[src/rtl/t_counter_mod_pkg.sv]
// Shared definitions for the toggle-cell modulo counter family.
package t_counter_mod_pkg;

    // Direction encoding seen on the 'up' input.
    localparam logic DIR_UP   = 1'b1;
    localparam logic DIR_DOWN = 1'b0;

    // Ceiling log2: number of bits needed to hold values 0..value-1.
    // Callers use it to size WIDTH from a modulus (clog2(10) == 4).
    function automatic int clog2(input longint unsigned value);
        int bits;
        bits = 0;
        for (int i = 0; i < 64; i++) begin
            if ((64'd1 << i) < value) begin
                bits = i + 1;
            end
        end
        return bits;
    endfunction

endpackage

[src/rtl/t_counter_mod_t_cell.sv]
// Single toggle flip-flop: Q inverts on every clock edge where t is high.
module t_cell #(
    parameter logic RST_VAL = 1'b0
) (
    input  logic clk,
    input  logic rst_n,
    input  logic t,
    output logic q
);

    logic q_q;
    logic q_d;

    // Next value: invert when toggling, otherwise keep.
    always_comb begin
        q_d = q_q;
        if (t) begin
            q_d = ~q_q;
        end
    end

    // State bit with asynchronous active-low reset to RST_VAL.
    always_ff @(posedge clk or negedge rst_n) begin
        if (!rst_n) begin
            q_q <= RST_VAL;
        end else begin
            q_q <= q_d;
        end
    end

    assign q = q_q;

endmodule

[src/rtl/t_counter_mod.sv]
// Modulo up/down counter built from a bank of toggle cells, with clear,
// clamped parallel load, terminal count (cascade carry) and a wrap pulse.
module t_counter_mod
    import t_counter_mod_pkg::*;
#(
    parameter int unsigned      WIDTH     = 4,
    parameter longint unsigned  MOD       = 16,
    parameter longint unsigned  RESET_VAL = 0
) (
    input  logic             clk,
    input  logic             rst_n,
    input  logic             clr,
    input  logic             load,
    input  logic [WIDTH-1:0] load_val,
    input  logic             en,
    input  logic             up,
    output logic [WIDTH-1:0] count,
    output logic             tc,
    output logic             wrap
);

    // One extra bit so MOD == 2**WIDTH is representable for the load clamp.
    localparam logic [WIDTH:0]   MOD_EXT   = (WIDTH + 1)'(MOD);
    localparam logic [WIDTH-1:0] MAX_VAL   = WIDTH'(MOD - 64'd1);
    localparam logic [WIDTH-1:0] RST_VAL_W = WIDTH'(RESET_VAL);
    localparam logic [WIDTH-1:0] ONE       = WIDTH'(1);

    // Reject illegal parameter combinations at elaboration.
    if (WIDTH < 1 || WIDTH > 32 || MOD < 64'd2 || MOD > (64'd1 << WIDTH) ||
        RESET_VAL >= MOD) begin : g_bad_params
        $fatal(1, "t_counter_mod: illegal WIDTH/MOD/RESET_VAL combination");
    end

    logic [WIDTH-1:0] count_q;
    logic [WIDTH-1:0] count_d;
    logic [WIDTH-1:0] t_vec;
    logic             wrap_q;
    logic             wrap_d;
    logic             tc_c;

    // Next count and wrap: clr > load > en > hold. Counting up from any
    // value at or above MOD-1 wraps to zero, so an out-of-range count recovers.
    always_comb begin
        count_d = count_q;
        wrap_d  = 1'b0;
        if (clr) begin
            count_d = RST_VAL_W;
        end else if (load) begin
            if ({1'b0, load_val} < MOD_EXT) begin
                count_d = load_val;
            end else begin
                count_d = MAX_VAL;
            end
        end else if (en) begin
            if (up == DIR_UP) begin
                if (count_q >= MAX_VAL) begin
                    count_d = '0;
                    wrap_d  = 1'b1;
                end else begin
                    count_d = count_q + ONE;
                end
            end else begin
                if (count_q == '0) begin
                    count_d = MAX_VAL;
                    wrap_d  = 1'b1;
                end else begin
                    count_d = count_q - ONE;
                end
            end
        end
    end

    // Terminal count: high in the cycle whose edge will wrap, masked by clr/load.
    always_comb begin
        tc_c = en & ~clr & ~load &
               (((up == DIR_UP)   & (count_q == MAX_VAL)) |
                ((up == DIR_DOWN) & (count_q == '0)));
    end

    // Toggle enables: a bit flips only where its next value differs.
    always_comb begin
        t_vec = count_q ^ count_d;
    end

    for (genvar i = 0; i < WIDTH; i++) begin : g_cell
        t_cell #(
            .RST_VAL (RST_VAL_W[i])
        ) u_cell (
            .clk   (clk),
            .rst_n (rst_n),
            .t     (t_vec[i]),
            .q     (count_q[i])
        );
    end

    // Wrap pulse register, cleared asynchronously with the count.
    always_ff @(posedge clk or negedge rst_n) begin
        if (!rst_n) begin
            wrap_q <= 1'b0;
        end else begin
            wrap_q <= wrap_d;
        end
    end

    assign count = count_q;
    assign tc    = tc_c;
    assign wrap  = wrap_q;

endmodule

[config.mk]
export PLATFORM = asap7
export DESIGN_NAME = t_counter_mod
export DESIGN_NICKNAME = d
export VERILOG_FILES = /design/src/rtl/t_counter_mod_pkg.sv /design/src/rtl/t_counter_mod_t_cell.sv /design/src/rtl/t_counter_mod.sv
export SDC_FILE = /design/constraint.sdc
export NUM_CORES = 1
export LEC_CHECK = 0
export BUFFER_PORTS_ARGS = -buffer_cell BUFx2_ASAP7_75t_R
export CORE_AREA = 1.5 1.5 5.6 5.8
export CORNER = TC
export DETAILED_ROUTE_END_ITERATION = 10
export DIE_AREA = 0 0 7.1 7.3
export SLEW_MARGIN = 20
export SYNTH_ARGS = -nofsm -noshare
export SYNTH_HDL_FRONTEND = slang
export SYNTH_HIERARCHICAL = 1
export SYNTH_MINIMUM_KEEP_SIZE = 0
export SYNTH_SLANG_ARGS = --single-unit
[constraint.sdc]
# times in ps, capacitances in fF
create_clock -name clk -period 290 [get_ports clk]
set_clock_uncertainty 15 [all_clocks]
set_input_delay 14.5 -clock clk [delete_from_list [all_inputs] [get_ports clk]]
set_output_delay 14.5 -clock clk [all_outputs]
set_load 2 [all_outputs]
==> results.txt, run 1 <==
status -> finished clean
Combinational Power Share -> 59.3%
Iteration-0 DRC Markers -> 5
Sw Ratio -> 40.5%
Buffers & Inverters on Critical Path -> 2
Setup TNS -> 0 ps
worst-skew pair later-pin latency -> 35 ps
H-tree Lvls -> 1
die area -> 51.8 um2
Yosys cell types -> 15
total CTS buffers -> 3
CORE AREA -> 16.4 um2
post-synthesis sequential area ratio -> 29.5%
Yosys top cell by area -> DFFASRHQNx1
Final Cycle Share -> 96.3%
critical path endpoint category -> output port
register bit total from synthesis -> 5
Root Buffer -> BUFx2
CP Launch Type -> register
Hold Violations, Final -> 0
Crit path largest cell delay -> 67 ps
CP top delay family -> simple AND/OR/NAND/NOR gates
peak supply drop -> 4210 uV
antenna viol nets, final -> 0
DIE WIDTH -> 7.10 um
detailed-route wire length -> 119 um
Initial Utilization -> 39.2%
worst-path maximum fanout -> 6
Seq pwr share -> 26.6%
Post-layout nets -> 87
first-pass GRT wire length -> 204 um
CP arrival -> 250 ps
CP dominant cell by count -> AND4x1
headroom to the max-slew limit -> 84.1%
crit path kind -> reg2out
CTS tree -> built
Area Growth Syn to Fin -> 37.6%
Worst path slowest cell -> DFFASRHQNx1
Site Rows -> 15
internal power -> 93.3 uW
worst path cell trace -> INVx1 -> AND4x1 -> AO21x1 -> AND4x1 -> BUFx2
Yosys top cell area share -> 29.5%
syn nets -> 64
Cells after Synth -> 54
Slew @ Worst Pin -> 50.9 ps
required time worst endpoint -> 261 ps
Vias -> 514
clock buffer depth -> 2
Synth Cell Area -> 6.43 um2
drt drc -> 0
Worst-path clk slew -> 12 ps
Initial DRT Pass Iterations -> 2
number of post-CTS setup repair buffers -> 0
gp weighted congestion -> 0.464
Chip Height -> 7.30 um
clk sink count -> 5
share of layout cells above drive strength 1 -> 42.1%
via/cell ratio -> 4.85
RSZ-0062 raised after global routing -> no
wire per inst -> 1.12 um
# diodes -> 0
post-DP HPWL -> 103 um
Worst Hold Class -> in2async
boundary pin count -> 16
LEAKAGE -> 0.00569 uW
Setup violations, final -> 0
Max-Cap Viols -> 0
Cell Pwr Density -> 17700 mW/mm2
vias in the first global route -> 493
largest net degree at the start of global routing -> 9
IO Port Bufs -> 15
Total GRT Usage -> 3.02%
Max Freq -> 3580 MHz
post-route non-filler standard cell count -> 106
dpl cells -> 98
switching power -> 63.5 uW
Yosys warnings -> 36
Final min period -> 279 ps
syn avg cell area -> 0.119 um2
clock network power share -> 14.1%
largest cells by area after synthesis -> DFFASRHQNx1, XNOR2x1, NOR2x1
total grt overflow -> 0
count of pins over their slew limit -> 0
## layout by cell type (no fill, tap or decap)
master	n
AND3x1	5
AND4x1	2
AO21x1	5
BUFx2	23
BUFx3	1
DFFASRHQNx1	5
INVx1	7
INVx2	1
NOR2x1	6
OA211x2	4
OAI21x1	4
OR2x2	1
OR3x1	1
TIEHIx1	5
XNOR2x1	4
XNOR2x2	2
## timing repair
action                                  in CTS  in global routing
resized for setup                            0                  1
hold buffers                                 4                  0
endpoints found under the hold margin        6                  0
endpoints found under the setup margin       0                  1
## path summary, 6_finish.rpt
| check | from | end | slack, ps | depth (start not counted) |
|---|---|---|---|---|
| max | g_cell[0].u_cell/q | tc | 11 | 5 |
| max reg2reg | g_cell[2].u_cell/q | g_cell[3].u_cell/q | 31 | 6 |
| max in group asynchronous | rst_n | g_cell[1].u_cell/q | 241 | 4 |
| min in group clk | en | wrap | 7 | 3 |
| min | rst_n | g_cell[3].u_cell/q | 4 | 4 |
| min reg2reg | g_cell[0].u_cell/q | g_cell[0].u_cell/q | 44 | 1 |
## layer usage
metal	wire length, um	up-vias	part of all wire [%]	track usage (%)
M1	-	208	-	-
M2	45	275	38	5.79
M3	52	22	44	5.74
M4	9	9	7.6	0.892
M5	12	0	10	2.46
M6	0	0	0	0
M7	0	-	0	0
## worst min-delay path: stages
cell and delay, ps:
BUFx2 13, BUFx2 16, BUFx2 16, BUFx2 23
## layout make-up
type | instances | area (um2)
clock buffer | 4 | 0.292
fill | 107 | 7.55
inverter | 8 | 0.365
tie | 5 | 0.219
timing repair buffer | 20 | 1.47
sequential | 5 | 1.90
multi-input combinational | 34 | 3.73
tap | 30 | 0.875
## cells by family after synthesis
group           after synthesis  synth area share [%]
simple gates                 15                  20.9
compound gates               13                  21.3
buf+inv                      10                  9.07
xor+xnor                      6                  15.9
flops                         5                  29.5
other cells                   5                  3.40
## metrics by stage
step | total power (uW) | util, % | area [um2] | setup WS [ps] | hold slack [ps]
floorplan | 119 | - | 6.43 | 17.9 | -21.7
global placement | 134 | 50.3 | 8.25 | 24.9 | -3.85
detailed placement | 134 | 50.3 | 8.25 | 22.8 | -3.81
CTS | 157 | 53.9 | 8.84 | 7.64 | 4.11
global route | 163 | 54.0 | 8.85 | 0.919 | 4.36
finish | 157 | 54.0 | 8.85 | 10.7 | 3.68
## power groups by stage
| stage | Combinational [uW] | Clock, uW | Sequential [uW] |
|---|---|---|---|
| finish | 93.1 | 22.1 | 41.7 |
| CTS | 93.7 | 22.1 | 41.4 |
| detailed placement | 92.7 | 0 | 41.8 |
| global placement | 92.3 | 0 | 41.5 |
| floorplan | 77.8 | 0 | 40.8 |
| global route | 97.2 | 23.2 | 42.4 |
## cell usage after synthesis
| cell | instances |
|---|---|
| NOR2x1 | 6 |
| AO21x1 | 5 |
| INVx1 | 8 |
| BUFx6f | 1 |
| AND4x1 | 2 |
| OA211x2 | 4 |
| XNOR2x1 | 4 |
| DFFASRHQNx1 | 5 |
| OR2x2 | 1 |
| AND3x1 | 5 |
| BUFx3 | 1 |
| OAI21x1 | 4 |
| XNOR2x2 | 2 |
| TIEHIx1 | 5 |
| OR3x1 | 1 |
## registers in the layout, indices dropped and copies added (netlist names)
name	cells
g_cell.u_cell/q	4
wrap	1
(Power assumes the default switching activity.)
==> run 2: changes to the inputs <==
Settings changed: SYNTH_HIERARCHICAL 1 to default, SYNTH_MINIMUM_KEEP_SIZE 0 to default.
==> results.txt, run 2 <==
status -> finished clean (unchanged)
syn avg cell area -> 0.118 um2 (was 0.119 um2)
Total GRT Usage -> 3.33% (was 3.02%)
Chip Height -> 7.30 um (unchanged)
CTS resizes -> 0 (unchanged)
max FFs per register -> 4 (unchanged)
Buffers & Inverters on Critical Path -> 2 (unchanged)
headroom to the max-slew limit -> 73.6% (was 84.1%)
Final min period -> 277 ps (was 279 ps)
register bit total from synthesis -> 5 (unchanged)
CP Launch Type -> register (unchanged)
detailed-route wire length -> 126 um (was 119 um)
required time worst endpoint -> 261 ps (about the same)
total CTS buffers -> 3 (unchanged)
r2r endpoint -> g_cell[1].u_cell.q (was g_cell[3].u_cell/q)
post-route non-filler standard cell count -> 103 (was 106)
H-tree Lvls -> 1 (unchanged)
hold buffer count at CTS -> 3 (was 4)
number of post-CTS setup repair buffers -> 0 (unchanged)
clock buffer depth -> 2 (unchanged)
Setup violations, final -> 0 (unchanged)
IO Port Bufs -> 15 (unchanged)
Worst Hold Path EP -> g_cell[0].u_cell.q
CTS tree -> built (unchanged)
commonest cells in the netlist -> INVx1, DFFASRHQNx1 (was INVx1, NOR2x1)
Area Growth Syn to Fin -> 36.2% (was 37.6%)
Vias -> 494 (was 514)
Worst-path clk slew -> 13 ps (was 12 ps)
post-synthesis sequential area ratio -> 31.0% (was 29.5%)
post-DP HPWL -> 101 um (was 103 um)
Worst path slowest cell -> DFFASRHQNx1 (unchanged)
Yosys top cell by area -> DFFASRHQNx1 (unchanged)
Crit path largest cell delay -> 91 ps (was 67 ps)
Slew @ Worst Pin -> 84.5 ps (was 50.9 ps)
worst path cell trace -> INVx5 -> OR4x1 -> NOR2x1 -> OA21x2 -> BUFx2 (was INVx1 -> AND4x1 -> AO21x1 -> AND4x1 -> BUFx2)
dpl cells -> 96 (was 98)
count of pins over their slew limit -> 0 (unchanged)
die area -> 51.8 um2 (unchanged)
reg2reg path depth -> 4 (was 6)
critical path endpoint category -> output port (unchanged)
Hold Crit Depth -> 3
Cell Pwr Density -> 7110 mW/mm2 (was 17700 mW/mm2)
Max Freq -> 3610 MHz (was 3580 MHz)
Yosys warnings -> 1 (was 36)
Site Rows -> 15 (unchanged)
Root Buffer -> BUFx2 (unchanged)
# diodes -> 0 (unchanged)
Design Area, Final -> 8.34 um2 (was 8.85 um2)
worst-skew pair later-pin latency -> 36 ps (was 35 ps)
antenna viol nets, final -> 0 (unchanged)
ys async rst share -> 100% (unchanged)
Worst Hold Class -> in2reg (was in2async)
via/cell ratio -> 4.80 (was 4.85)
CP top delay family -> flip-flops (was simple AND/OR/NAND/NOR gates)
commonest cells after routing, fill and taps aside -> BUFx2, INVx1, DFFASRHQNx1, TIEHIx1 (was BUFx2, INVx1, NOR2x1)
largest cells by area after synthesis -> DFFASRHQNx1, OA211x2, AND2x2 (was DFFASRHQNx1, XNOR2x1, NOR2x1)
reg2reg setup slack -> 46 ps (was 31 ps)
Yosys cell types -> 22 (was 15)
total grt overflow -> 0 (unchanged)
Synth Cell Area -> 6.12 um2 (was 6.43 um2)
CORE AREA -> 16.4 um2 (unchanged)
first-pass GRT wire length -> 209 um (was 204 um)
Final Cycle Share -> 95.6% (was 96.3%)
clk sink count -> 5 (unchanged)
boundary pin count -> 16 (unchanged)
worst-path maximum fanout -> 7 (was 6)
gp weighted congestion -> 0.476 (was 0.464)
Iteration-0 DRC Markers -> 8 (was 5)
CP arrival -> 248 ps (was 250 ps)
share of layout cells above drive strength 1 -> 53.4% (was 42.1%)
DIE WIDTH -> 7.10 um (unchanged)
Post-layout nets -> 84 (was 87)
leading cell type in the layout, fill and taps excluded -> BUFx2 (unchanged)
Initial DRT Pass Iterations -> 3 (was 2)
LEAKAGE -> 0.00583 uW (was 0.00569 uW)
ys flop type -> DFFASRHQNx1 (unchanged)
Cells after Synth -> 52 (was 54)
peak supply drop -> 1440 uV (was 4210 uV)
Yosys top cell area share -> 31.0% (was 29.5%)
Max-Cap Viols -> 0 (unchanged)
largest net degree at the start of global routing -> 8 (was 9)
drt drc -> 0 (unchanged)
Hold Violations, Final -> 0 (unchanged)
vias in the first global route -> 453 (was 493)
Setup TNS -> 0 ps (unchanged)
crit path kind -> reg2out (unchanged)
wire per inst -> 1.22 um (was 1.12 um)
worst hold start -> clr
worst r2r src -> g_cell[0].u_cell.q (was g_cell[2].u_cell/q)
placed cell areas -> 7.83 um2 (was 8.25 um2)
Initial Utilization -> 37.3% (was 39.2%)
RSZ-0062 raised after global routing -> no (unchanged)
count leader, synth -> INVx1 (unchanged)
-- run 2: cell count changes after synthesis, sizes merged, moves of 3 or more --
| cell | delta |
|---|---|
| AND2 | +4 |
| NOR2 | -4 |
| OAI21 | -4 |
| TIEHI | -4 |
| XNOR2 | -4 |
| AO21 | -3 |
| BUF | +3 |
| OR3 | +3 |
-- run 2: where the power goes --
part | switching [uW] | internal [uW]
clock network | 8.78 | 13.8
logic | 8.24 | 10.3
registers | 2.71 | 15.5
-- run 2: stage by stage --
stage	hold WS (ps)	utilization (%)	setup slack, ps	power [uW]
3_5_place_dp	-3.59	47.7	46.8	36.3
5_1_grt	2.84	50.8	4.68	61.7
2_1_floorplan	-21.7	-	69.7	32.3
3_3_place_gp	-3.57	47.7	48.9	36.4
6_report	0.374	50.8	12.9	59.3
4_1_cts	0.894	50.8	12.0	59.4
-- run 2: how the worst max path moves through the flow --
stage | from | endpoint | cells after the start
floorplan | g_cell[0].u_cell.q | g_cell[1].u_cell.q | 5
global placement | g_cell[0].u_cell.q | g_cell[1].u_cell.q | 4
detailed placement | g_cell[0].u_cell.q | g_cell[1].u_cell.q | 4
CTS | g_cell[0].u_cell.q | tc | 5
global route | g_cell[0].u_cell.q | tc | 5
finish | g_cell[0].u_cell.q | tc | 5
-- run 2: cells by family after synthesis --
kind of cell / count (synthesis) / synth area share [%]
other: 1 / 0.714
xor gates and xnor gates: 3 / 7.86
buffers and inverters: 15 / 15.5
AOI/OAI and AO/OA: 8 / 15.0
DFF: 5 / 31.0
and+or+nand+nor: 20 / 30.0
-- run 2: worst reg2reg max path, stage delays in order, from the launching register on --
cell and delay, ps:
DFFASRHQNx1 91, XOR2x2 49, AND2x2 20, XNOR2x2 34, OA211x2 31
-- run 2: cell type report --
cell class	instances	area [um2]
inverters	10	0.510
clock buffers	4	0.292
tie cells	5	0.219
well taps	30	0.875
multi-input cells	31	3.24
flip-flops and latches	5	1.90
fillers	96	8.06
repair buffers	18	1.31
-- run 2: per-layer routing --
metal / GRT usage [%] / vias up / wire length (um)
M7: 0 / - / 0
M6: 0 / 0 / 0
M5: 2.54 / 0 / 7
M4: 2.27 / 7 / 18
M3: 5.55 / 38 / 51
M2: 6.26 / 245 / 47
M1: - / 204 / -
==> run 3: changes to the inputs <==
Clock period 290 ps to 325 ps, I/O delays scaled along.
==> results.txt, run 3 (same netlist as run 2, synthesis figures left out) <==
H-tree Lvls -> 1 (unchanged)
CP Launch Type -> register (unchanged)
Setup violations, final -> 0 (unchanged)
share of layout cells above drive strength 1 -> 53.4% (unchanged)
max FFs per register -> 4 (unchanged)
Root Buffer -> BUFx2 (unchanged)
detailed-route wire length -> 125 um (was 126 um)
worst-skew pair later-pin latency -> 36 ps (about the same)
Cell Pwr Density -> 6350 mW/mm2 (was 7110 mW/mm2)
clock buffer depth -> 2 (unchanged)
drt drc -> 0 (unchanged)
M2 Use GR -> 6.76% (was 6.26%)
largest net degree at the start of global routing -> 8 (unchanged)
CTS tree -> built (unchanged)
via/cell ratio -> 4.71 (was 4.80)
Post-layout nets -> 84 (unchanged)
M3 Track Usage GR -> 5.61% (was 5.55%)
pre-CTS setup slack -> 81.7 ps (was 46.8 ps)
Vias -> 485 (was 494)
Hold Violations, Final -> 0 (unchanged)
Site Rows -> 15 (unchanged)
first-pass GRT wire length -> 215 um (was 209 um)
Initial Utilization -> 37.3% (unchanged)
clk sink count -> 5 (unchanged)
critical path endpoint category -> output port (unchanged)
IO Port Bufs -> 15 (unchanged)
Initial DRT Pass Iterations -> 2 (was 3)
CORE AREA -> 16.4 um2 (unchanged)
commonest cells after routing, fill and taps aside -> BUFx2, INVx1, DFFASRHQNx1, TIEHIx1 (unchanged)
Area Growth Syn to Fin -> 36.2% (unchanged)
crit path kind -> reg2out (unchanged)
total CTS buffers -> 3 (unchanged)
headroom to the max-slew limit -> 73.7% (was 73.6%)
worst-path maximum fanout -> 7 (unchanged)
Final min period -> 278 ps
Chip Height -> 7.30 um (unchanged)
post-DP HPWL -> 102 um (was 101 um)
DIE WIDTH -> 7.10 um (unchanged)
Setup TNS -> 0 ps (unchanged)
number of post-CTS setup repair buffers -> 0 (unchanged)
count of pins over their slew limit -> 0 (unchanged)
Total GRT Usage -> 3.43% (was 3.33%)
Worst Hold Class -> in2reg (unchanged)
final setup margin -> 46.5 ps (was 12.9 ps)
Iteration-0 DRC Markers -> 12 (was 8)
wire per inst -> 1.21 um (was 1.22 um)
boundary pin count -> 16 (unchanged)
Worst-path clk slew -> 13 ps (about the same)
required time worst endpoint -> 294 ps (was 261 ps)
antenna viol nets, final -> 0 (unchanged)
peak supply drop -> 1290 uV (was 1440 uV)
leading cell type in the layout, fill and taps excluded -> BUFx2 (unchanged)
CP arrival -> 247 ps (was 248 ps)
die area -> 51.8 um2 (unchanged)
gp weighted congestion -> 0.477 (was 0.476)
status -> finished clean (unchanged)
grt M4 use -> 1.95% (was 2.27%)
Slew @ Worst Pin -> 84.1 ps (was 84.5 ps)
GR peak layer -> M2 (unchanged)
RSZ-0062 raised after global routing -> no (unchanged)
Max Freq -> 3590 MHz
LEAKAGE -> 0.00583 uW (unchanged)
total grt overflow -> 0 (unchanged)
Final Cycle Share -> 85.7%
Max-Cap Viols -> 0 (unchanged)
# diodes -> 0 (unchanged)
vias in the first global route -> 465 (was 453)
-- run 3: cell counts in the layout (fill, tap and decap cells not counted) --
No cell type changed its count.
-- run 3: worst paths after layout --
check	from	slack [ps]	cells past startpoint	to
max in group asynchronous	rst_n	275	4	g_cell[0].u_cell.q
hold reg to reg	g_cell[3].u_cell.q	78	2	g_cell[3].u_cell.q
setup / recovery	g_cell[0].u_cell.q	47	5	tc
hold / removal	clr	3	3	g_cell[0].u_cell.q
setup reg to reg	g_cell[0].u_cell.q	81	4	g_cell[1].u_cell.q
min in group asynchronous	rst_n	5	4	wrap
-- run 3: layout make-up --
cell class,instances,area [um2]
repair buffers,18,1.31
inverters,10,0.510
multi-input cells,31,3.24
clock buffers,4,0.292
tie cells,5,0.219
flip-flops and latches,5,1.90
fillers,101,8.06
well taps,30,0.875
-- run 3: timing repair --
action,CTS,global route
endpoints found under the setup margin,0,0
hold buffers,3,0
hold endpoints to repair,5,0
resized for setup,0,0
-- run 3: through the flow --
stage | std cells | util (%) | hold WS [ps] | power [uW] | instance area (um2)
finish | 103 | 50.8 | 3.01 | 53.0 | 8.34
global placement | 96 | 47.7 | -1.82 | 32.5 | 7.83
CTS | 103 | 50.8 | 2.59 | 53.1 | 8.34
floorplan | 56 | - | -19.9 | 28.8 | 6.30
detailed placement | 96 | 47.7 | -1.97 | 32.4 | 7.83
global route | 103 | 50.8 | 4.12 | 55.3 | 8.34
-- run 3: report_power, final --
| part | internal, uW | switching [uW] | total, uW |
|---|---|---|---|
| clock network | 12.3 | 7.89 | 20.2 |
| logic | 9.16 | 7.34 | 16.5 |
| registers | 13.8 | 2.41 | 16.2 |
-- run 3: worst max-delay path, stage by stage (launching register included) --
cell	delay, ps
DFFASRHQNx1	91
INVx5	12
OR4x1	50
NOR2x1	13
OA21x2	24
BUFx2	21
-- run 3: layer usage --
layer  wire (um)  share of wire, %
M2            50                40
M3            50                40
M4            16                13
M5             8               6.4
M6             0                 0
M7             0                 0
